==> src/rtl/add_seq32.sv <==
// Byte-serial add/subtract unit. One 8-bit adder is reused LSB-first across
// the operand bytes, with the carry held in a register between bytes.
// The result, carry and overflow are loaded only at the end of an operation.

// 8-bit adder slice with carry in and carry out.
module adder8 (
  input  logic [7:0] a,
  input  logic [7:0] b,
  input  logic       ci,
  output logic [7:0] s,
  output logic       co
);

  assign {co, s} = {1'b0, a} + {1'b0, b} + {8'd0, ci};

endmodule

module add_seq32 #(
  parameter int NBYTES = 4
) (
  input  logic                  iClk,
  input  logic                  iRst_n,
  input  logic                  iStart,
  input  logic                  iSub,
  input  logic [8*NBYTES-1:0]   iData_a,
  input  logic [8*NBYTES-1:0]   iData_b,
  output logic                  oBusy,
  output logic                  oDone,
  output logic [8*NBYTES-1:0]   oData,
  output logic                  oData_C,
  output logic                  oOverflow
);

  localparam int W     = 8 * NBYTES;
  localparam int IDX_W = $clog2(NBYTES);
  localparam logic [IDX_W-1:0] LAST = IDX_W'(NBYTES - 1);

  typedef enum logic [1:0] {
    IDLE = 2'd0,
    RUN  = 2'd1,
    DONE = 2'd2
  } state_t;

  state_t                  state;
  state_t                  state_nxt;
  logic [NBYTES-1:0][7:0]  a_reg;
  logic [NBYTES-1:0][7:0]  b_reg;
  logic [W-9:0]            res_sh;
  logic [IDX_W-1:0]        idx;
  logic                    carry;
  logic [7:0]              sum_byte;
  logic                    carry_out;

  // Status outputs decode straight from the state register.
  assign oBusy = (state != IDLE);
  assign oDone = (state == DONE);

  // The single shared adder sees the current byte of each operand.
  adder8 u_adder (
    .a  (a_reg[idx]),
    .b  (b_reg[idx]),
    .ci (carry),
    .s  (sum_byte),
    .co (carry_out)
  );

  // State register.
  always_ff @(posedge iClk or negedge iRst_n) begin
    if (!iRst_n) state <= IDLE;
    else         state <= state_nxt;
  end

  // Next-state logic: IDLE waits for a start, RUN walks the bytes, DONE lasts one cycle.
  always_comb begin
    state_nxt = state;
    case (state)
      IDLE:    if (iStart) state_nxt = RUN;
      RUN:     if (idx == LAST) state_nxt = DONE;
      DONE:    state_nxt = IDLE;
      default: state_nxt = IDLE;
    endcase
  end

  // Operand capture, byte-serial accumulation and end-of-operation result load.
  always_ff @(posedge iClk or negedge iRst_n) begin
    if (!iRst_n) begin
      a_reg     <= '0;
      b_reg     <= '0;
      res_sh    <= '0;
      idx       <= '0;
      carry     <= 1'b0;
      oData     <= '0;
      oData_C   <= 1'b0;
      oOverflow <= 1'b0;
    end else begin
      case (state)
        IDLE: begin
          if (iStart) begin
            // Subtraction is A + ~B + 1: invert B and seed the carry with 1.
            a_reg <= iData_a;
            b_reg <= iSub ? ~iData_b : iData_b;
            carry <= iSub;
            idx   <= '0;
          end
        end
        RUN: begin
          // Partial result fills from the top so it is aligned after the last byte.
          res_sh <= (W-8)'({sum_byte, res_sh} >> 8);
          carry  <= carry_out;
          idx    <= idx + IDX_W'(1);
          if (idx == LAST) begin
            oData     <= {sum_byte, res_sh};
            oData_C   <= carry_out;
            oOverflow <= (a_reg[NBYTES-1][7] == b_reg[NBYTES-1][7]) &&
                         (sum_byte[7] != a_reg[NBYTES-1][7]);
          end
        end
        default: ;
      endcase
    end
  end

endmodule
==> config.mk <==
export PLATFORM = ihp-sg13g2
export DESIGN_NAME = add_seq32
export DESIGN_NICKNAME = d
export VERILOG_FILES = /design/src/rtl/add_seq32.sv
export SDC_FILE = /design/constraint.sdc
export NUM_CORES = 1
export LEC_CHECK = 0
export BUFFER_PORTS_ARGS = -buffer_cell sg13g2_buf_2
export CORE_ASPECT_RATIO = 1.1
export CORE_MARGIN = 25
export CORE_UTILIZATION = 45
export DETAILED_ROUTE_END_ITERATION = 7
export PLACE_DENSITY = 0.7
export SLEW_MARGIN = 25
export SYNTH_ARGS = -nofsm -noshare
export SYNTH_HDL_FRONTEND = slang
export SYNTH_SLANG_ARGS = --single-unit
==> constraint.sdc <==
create_clock -name iClk -period 1.7 [get_ports iClk]
set_input_delay 0.34 -clock iClk [delete_from_list [all_inputs] [get_ports iClk]]
set_output_delay 0.34 -clock iClk [all_outputs]
set_load 0.02 [all_outputs]
**After elaboration in Yosys (flattened, before gate mapping)**

Index checks and enable logic that the tools add are counted.

- Mux-type cells: 12
- Equal/unequal tests: 7
- Add/subtract/negate cells: 3
- Reductions and logical operators: 8
- $lt $le $gt $ge: 1
- Bitwise logic cells: 1

Operators by type and width:

| cell | number |
|---|---|
| binary-select mux 8 bit (select 2 bit) | 2 |
| two-way mux 32 bit | 1 |
| NOT 32 bit | 1 |
| two-way mux 8 bit | 2 |
| adder 8 x 8 -> 9 bit | 1 |
| adder 9 x 1 -> 9 bit | 1 |
| one-hot mux 2 bit (2 select lines) | 2 |
| AND reduction 2 bit | 4 |
| two-way mux 2 bit | 3 |
| equality test 2 bit, second input constant | 2 |
| != test 2 bit, second input constant | 2 |
| nonzero test 2 bit | 2 |
| < comparator 2 x 3 -> 1 bit, second input constant | 1 |
| adder 2 x 1 -> 2 bit, second input constant | 1 |
| equality test 2 x 1 -> 1 bit, second input constant | 1 |
| zero test 2 bit | 1 |
| one-hot mux 1 bit (2 select lines) | 1 |
| equality test 1 bit | 1 |
| logical AND 1 bit | 1 |
| two-way mux 1 bit | 1 |
| != test 1 bit | 1 |

- Logic and storage cells: 47
- Register bits after elaboration: 127
- Input port bits: 68
- Output and inout bits: 36

**Longest topological paths before layout**

Gate-level depths: netlist of run 1.

- Word-level depth: 6
- Mapped depth: 11
- Gate-level depth less buffers: 7

**By module**

From an unflattened synthesis of run 1, not the netlist that was laid out.

- Cell total of the unflattened synthesis: 428
- Area, all modules: 11093.2 µm²

Modules (own cells, without submodules):

| module | area each (µm²) | cells an instance | instances | seq. area each (µm²) |
|---|---|---|---|---|
| add_seq32 | 10265.9 | 347 | 1 | 6221.6 |
| adder8 | 827.3 | 81 | 1 | 0.0 |

**Worst setup path after synthesis of run 1**

OpenSTA, ideal clock, no wires.

- Path kind: register -> register
- Start point: register idx[0]
- End point: register oOverflow
- Clock period less this slack: 1.481 ns
- Buffers on the path: 4
- Library setup time: 0.120 ns
- Arrival time: 1.360 ns
- Required time: 1.580 ns
- Setup slack: 0.219 ns
- Stages on the path, launching flop included: 12
- Path through: dfrbpq_1 buf_8 buf_16 mux4_1 a22oi_1 a21o_1 buf_4 a221oi_1 buf_2 a22oi_1 or4_1 nand3_1

- Cells in the longest elaborated chain, start to end: 6
- Elaborated cells on any way between the ends: 10
- Classes of those cells: add/sub: 2; eq/ne: 2; mux: 4; reduce/logical: 2

Ends and longest elaborated chain:

| item | RTL line | text |
|---|---|---|
| from (decl) | 49 | `logic [IDX_W-1:0] idx;` |
| from (signal assigned) | 110 | `idx <= idx + IDX_W'(1);` |
| binary-select mux 8 bit (select 2 bit) (on tied branches) | 60, 61 |  |
| two-way mux 8 bit (on tied branches) | 60, 61 |  |
| adder 8 x 8 -> 9 bit | 14 | `assign {co, s} = {1'b0, a} + {1'b0, b} + {8'd0, ci};` |
| adder 9 x 1 -> 9 bit | 14 |  |
| != test 1 bit | 115 | `(sum_byte[7] != a_reg[NBYTES-1][7]);` |
| logical AND 1 bit | 114 | `oOverflow <= (a_reg[NBYTES-1][7] == b_reg[NBYTES-1][7]) &&` |
| to (signal assigned) | 114 |  |
| to (decl) | 31 | `output logic oOverflow` |

Several ways; a longest one is shown, not always the timed one. The select of a mux whose other input is x is not followed.
A chain may end at the register's enable or synchronous reset.

**Worst setup path in the final report of run 1**

- Start point: register idx[0]
- End point: register res_sh[23]

- Cells in the longest elaborated chain, start to end: 4
- Elaborated cells on any way between the ends: 6
- Classes of those cells: add/sub: 2; mux: 4

Ends and longest elaborated chain:

| item | RTL line | text |
|---|---|---|
| binary-select mux 8 bit (select 2 bit) (on tied branches) | 60, 61 |  |
| two-way mux 8 bit (on tied branches) | 60, 61 |  |
| adder 8 x 8 -> 9 bit * | 14 |  |
| adder 9 x 1 -> 9 bit * | 14 |  |
| to (signal assigned) | 108 | `res_sh <= (W-8)'({sum_byte, res_sh} >> 8);` |
| to (decl) | 48 | `logic [W-9:0] res_sh;` |

Mark *: on every way between the ends. The rest lies on a longest branch, timed or not. The select of a mux whose other input is x is not followed.

==> results_dict.tcl, run 1 <==
set metrics [dict create \
    hp-class "in -> reg" \
    grt_antenna_before_repair 0 \
    grt_max_degree 17 \
    maxCapViolations 0 \
    yosysWarnings 1 \
    fill_cells 1121 \
    final_cell_mix "dfrbpq_1 (126), buf_2 (110), mux2_1 (78), buf_1 (65), nand2_1 (59)" \
    slowest_stage "mux4_1" \
    root_buffer "buf_8" \
    cts.path.max_buffers 3 \
    max_freq_mhz 621.6 \
    gp_congestion 0.5406 \
    dp_slack_ns 0.02499 \
    syn-num-nets 534 \
    status "finished with violations" \
    final_cell_area_mm2 0.01352 \
    diodes 0 \
    fin_skew_ns 0.003996 \
    vias 4096 \
    critical_path.max_stage_delay_ns 0.27 \
    seq_area_mm2 0.006223 \
    finalPower_mw 15.54 \
    path_clk_slew_ns 0.02 \
    avgSynthCellArea_um2 22.91 \
    worst_slack_ns 0.09120 \
    synth_area_mm2 0.01068 \
    ys_ff_latch 127 \
    crit_chain "buf_8, mux4_1, or2_1, a21oi_2, a221oi_1, buf_2, a22oi_1, nor2b_2, o21ai_1" \
    syn-instance-count 466 \
    metal2_length_mm 10.08 \
    path_max_fanout 7 \
    grt_pass1_wl_mm 30.11 \
    placedInstanceArea_mm2 0.01189 \
    cp.required_ns 1.93 \
    final_common_cell "dfrbpq_1" \
    p_leak_nw 732.3 \
    drt_iter0_drc 145 \
    fin_nets 740 \
    setup_violations 0 \
    wl_metal4_um 445 \
    io_buffer_count 103 \
    path_buf_inv 2 \
    drv_fanout 1 \
    post-route-period-util 0.9464 \
    path_class "reg -> reg" \
    cp-end-kind "flop" \
    grt.overflow.total 0 \
    die_area_mm2 0.04165 \
    violations "fanout limit" \
    cp-start-kind "flop" \
    grt_use_metal3 0.1054 \
    cts_htree_levels 5 \
    remaining_drc_errors 0 \
    slew_headroom 0.8707 \
    seq_area_frac_synth 0.5827 \
    wl_mm 19.97 \
    use_metal4 0 \
    worst_slew_pin_slew_ns 0.3242 \
    rows 42 \
    ir_worst_vdd_uv 16120 \
    drive_above_1_share 0.2578 \
    arrival_ns 1.84 \
    top_level_ports 104 \
    hpwlAfterDp_mm 15.35 \
    start_util 0.4594 \
    final-max-slew-violation-count 0 \
    finalCriticalPeriod_ns 1.609 \
    clock_sinks 127 \
    routedWlPerCell_um 29.76 \
    hold_viol 0 \
    power_density_mw_per_mm2 1150 \
    use_metal2 0.1532 \
    cts_tree "built" \
    postCtsHoldBufs 0 \
    clk_latency_ns 0.36 \
    vias_per_cell 6.104 \
    grt_pass1_vias 4437 \
    wl_metal3_mm 9.422 \
    fp.coreArea_mm2 0.02324 \
    syn_to_final_growth_pct 26.58 \
    ant_nets 0 \
    multiInputGateArea_mm2 0.004079 \
    busiest_layer "Metal2" \
    path_delay_family "compound AO/OA/AOI/OAI gates" \
    chipHeight_um 211.6 \
    synth.distinct_cells 28 \
    tapCellCount 0 \
    cts_buffers 49 \
    first_pass_iters 4 \
    grt_util_all_layers 0.06341 \
    r2r_setup_slack_ns 0.09 \
    die_x_um 196.9 \
]
cell families (layout without fill, tap and decap cells):
| family | count (synthesis) | count (layout) | share of synthesized area |
|---|---|---|---|
| xor gates and xnor gates | 46 | 46 | 0.06253 |
| muxes | 94 | 94 | 0.1896 |
| buffers and inverters | 38 | 243 | 0.03585 |
| AOI/OAI and AO/OA | 70 | 70 | 0.06201 |
| and+or+nand+nor | 91 | 91 | 0.06729 |
| DFF | 127 | 127 | 0.5827 |
where the power goes:
| group | total [mW] | switching, mW | internal [mW] |
|---|---|---|---|
| Clock | 3.87 | 1.08 | 2.78 |
| Combinational | 4.97 | 2.41 | 2.55 |
| Sequential | 6.71 | 0.581 | 6.12 |
repair_timing:
item | CTS | global route
resized for setup | 0 | 4
setup buffers | 0 | 12
setup endpoints to repair | 0 | 12
final timing paths:
check                            start          to  depth (start not counted)
hold / removal             iData_a[19]   a_reg[19]                          2
min in group asynchronous       iRst_n    a_reg[4]                          1
setup reg to reg                idx[0]  res_sh[23]                          9
setup / recovery                idx[0]  res_sh[23]                          9
max in group asynchronous       iRst_n    b_reg[9]                          4
hold reg to reg              oData[31]   oData[31]                          2
metal layers:
metal   up-vias  share of wire
Metal1     2164              -
Metal2     1864           0.50
Metal3       66           0.47
Metal4        2          0.022
Metal5        -         0.0012
worst reg2reg max path: stages, from the launching register on:
cell	delay (ns)
dfrbpq_1	0.22
buf_8	0.12
mux4_1	0.27
or2_1	0.18
a21oi_2	0.13
a221oi_1	0.08
buf_2	0.13
a22oi_1	0.15
nor2b_2	0.16
o21ai_1	0.06
synthesized netlist by cell type (all sizes together):
| cell type | instances | area, µm² |
|---|---|---|
| nor2b | 2 | 21.77 |
| nand2b | 1 | 9.072 |
| buf | 31 | 344.7 |
| and2 | 4 | 36.29 |
| mux4 | 16 | 609.6 |
| nor3 | 2 | 18.14 |
| nand2 | 59 | 428.2 |
| o21ai | 56 | 508.0 |
| or2 | 5 | 45.36 |
| a21oi | 5 | 45.36 |
| inv | 7 | 38.10 |
| nand3 | 4 | 36.29 |
| xor2 | 3 | 43.55 |
| a21o | 2 | 25.40 |
| nand3b | 2 | 25.40 |
| mux2 | 78 | 1415 |
| nand4 | 1 | 10.89 |
| a22oi | 5 | 54.24 |
| dfrbpq | 127 | 6222 |
| nor2 | 10 | 72.58 |
| or4 | 1 | 14.52 |
| a221oi | 2 | 29.03 |
| xnor2 | 43 | 624.2 |
area by class of cell:
cell class	instances	area share
clock buffer	49	0.1113
inverter	7	0.002819
multi-input combinational	301	0.3018
clock inverter	1	0.0004027
sequential	127	0.4605
timing repair buffer	186	0.1232
through the flow:
stage	util	hold slack [ns]	cells	setup TNS [ns]
2_1_floorplan	-	0.2620	466	0
3_3_place_gp	0.5117	0.2729	609	0
3_5_place_dp	0.5117	0.2778	609	0
4_1_cts	0.5767	0.1534	659	0
5_1_grt	0.5815	0.1464	671	-0.01069
6_report	0.5815	0.1765	671	0
Note: power is estimated with default switching activity, not from simulation.
==> run 2: changes to the inputs <==
--- a/config.mk
+++ b/config.mk
@@ -8,10 +8,10 @@
 export BUFFER_PORTS_ARGS = -buffer_cell sg13g2_buf_2
 export CORE_ASPECT_RATIO = 1.1
 export CORE_MARGIN = 25
-export CORE_UTILIZATION = 45
+export CORE_UTILIZATION = 56
 export DETAILED_ROUTE_END_ITERATION = 7
-export PLACE_DENSITY = 0.7
-export SLEW_MARGIN = 25
+export PLACE_DENSITY = 0.85
+export SLEW_MARGIN = 30
 export SYNTH_ARGS = -nofsm -noshare
 export SYNTH_HDL_FRONTEND = slang
 export SYNTH_SLANG_ARGS = --single-unit
==> run 2 against run 1 <==
  * The run still ends with fanout limit unresolved
  * Global-route usage up 1.7 points
  * Power increased by 0.48%
  * Combinational power about the same
  * Largest cell class unchanged
  * Routed wire length grew 6.9%
  * Register-to-register slack got worse by 0.03 ns
  * Worst setup slack lost 0.030 ns
  * Critical endpoint is now res_sh[22]
  * Highest routed layer unchanged
==> results_dict.tcl, run 2 (same netlist as run 1, synthesis figures left out) <==
set metrics [dict create \
    status "finished with violations" \
    violations "fanout limit" \
    comb_power_share 0.318 \
    hold_path_depth 2 \
    slew_headroom 0.8948 \
    wl_metal4_um 660 \
    min_to "a_reg[22]" \
    tapCellCount 0 \
    dp_slack_ns -0.06292 \
    path_max_fanout 8 \
    path_buf_inv 4 \
    cp.required_ns 1.95 \
    clk_latency_ns 0.37 \
    r2r_setup_slack_ns 0.06 \
    setup_violations 0 \
    placedInstanceArea_mm2 0.01180 \
    finalCriticalPeriod_ns 1.639 \
    remaining_drc_errors 0 \
    chipHeight_um 194.8 \
    p_int_mw 11.42 \
    cts_tree "built" \
    p_leak_nw 437.0 \
    arrival_ns 1.88 \
    clock_power_share 0.250 \
    final_cell_area_mm2 0.01343 \
    hold_viol 0 \
    hpwlAfterDp_mm 15.09 \
    max_freq_mhz 610.3 \
    rr_startpoint "idx[0]" \
    drt_iter0_drc 234 \
    root_buffer "buf_8" \
    critical_path.max_stage_delay_ns 0.26 \
    hp-class "in -> reg" \
    grt_pass1_wl_mm 32.47 \
    maxCapViolations 0 \
    clock_sinks 127 \
    path_class "reg -> reg" \
    gp_congestion 0.5272 \
    grt.overflow.total 0 \
    fin_skew_ns 0.01397 \
    start_util 0.5826 \
    cp-end-kind "flop" \
    cts_buffers 49 \
    switching_share 0.2686 \
    fp.coreArea_mm2 0.01833 \
    ir_worst_vdd_uv 9717 \
    placedCellCount 607 \
    hold_start "iData_a[22]" \
    vias 4271 \
    wl_mm 21.35 \
    final_common_cell "dfrbpq_1" \
    rsz0062_at_grt "true" \
    rr_worst_depth 10 \
    power_density_mw_per_mm2 1163 \
    drv_fanout 1 \
    top_level_ports 104 \
    final_cell_mix "dfrbpq_1 (127), buf_2 (110), mux2_1 (78), buf_1 (68), nand2_1 (59)" \
    rows 37 \
    post-route-period-util 0.9638 \
    die_x_um 181.7 \
    metal2_length_mm 11.66 \
    wl_metal3_mm 9.005 \
    ant_nets 0 \
    worst_slack_ns 0.06148 \
    drive_above_1_share 0.2485 \
    first_pass_iters 4 \
    grt_pass1_vias 4445 \
    die_area_mm2 0.03539 \
    fin_nets 737 \
    io_buffer_count 103 \
    path_delay_family "multiplexers" \
    diodes 0 \
    final-max-slew-violation-count 0 \
    fin_cells 668 \
    crit_chain "buf_4, buf_4, mux4_1, xor2_1, buf_2, inv_1, nand3b_1, mux2_1, o21ai_1, mux2_1" \
    postCtsHoldBufs 0 \
    syn_to_final_growth_pct 25.78 \
    fin_util 0.7328 \
    cts_htree_levels 5 \
    finalPower_mw 15.61 \
    path_clk_slew_ns 0.02 \
    routedWlPerCell_um 31.96 \
    grt_max_degree 17 \
    whs_ns 0.1609 \
    p_switching_mw 4.194 \
    grt_antenna_before_repair 0 \
    cts.path.max_buffers 3 \
    sequentialPowerShare 0.432 \
    grt_util_all_layers 0.08079 \
    cp-start-kind "flop" \
    slowest_stage "mux4_1" \
    worst_slew_pin_slew_ns 0.2637 \
    vias_per_cell 6.394 \
    r2r-end "res_sh[22]" \
    tns_ns 0 \
]
-- run 2: area by class of cell --
cell class / instances / area [µm²]
Clock buffer: 49 / 1504
Clock inverter: 1 / 5.443
Fill cell: 697 / 4897
Inverter: 7 / 38.10
Multi-Input combinational cell: 301 / 4079
Sequential cell: 127 / 6222
Timing Repair Buffer: 183 / 1582
-- run 2: repair_timing --
| action | in CTS | in global routing |
|---|---|---|
| setup buffers | 2 | 9 |
| gates cloned | 0 | 0 |
| setup endpoints to repair | 7 | 13 |
| pin swaps | 0 | 3 |
| resized for setup | 1 | 7 |
-- run 2: power by group through the flow --
stage / combinational (mW) / clock [mW] / sequential [mW]
global placement: 4.52 / 0 / 6.66
finish: 4.97 / 3.90 / 6.74
CTS: 4.84 / 3.92 / 6.75
floorplan: 3.51 / 0 / 6.70
detailed placement: 4.70 / 0 / 6.73
global route: 5.42 / 4.08 / 6.86
-- run 2: worst max path at each step --
stage / start / to / slack (ns) / cells past startpoint
2_1_floorplan: idx[0] / oOverflow / 0.22 / 11
3_3_place_gp: idx[0] / oOverflow / 0.03 / 9
3_5_place_dp: idx[0] / oOverflow / -0.06 / 9
4_1_cts: idx[0] / oOverflow / 0.03 / 8
5_1_grt: idx[0] / res_sh[22] / -0.02 / 10
6_report: idx[0] / res_sh[22] / 0.06 / 10
-- run 2: routing by layer --
layer,share of wire,vias to the layer above,GRT usage
Metal1,-,2155,-
Metal2,0.55,2004,0.2080
Metal3,0.42,108,0.1224
Metal4,0.031,4,0.002110
Metal5,0.00098,-,0
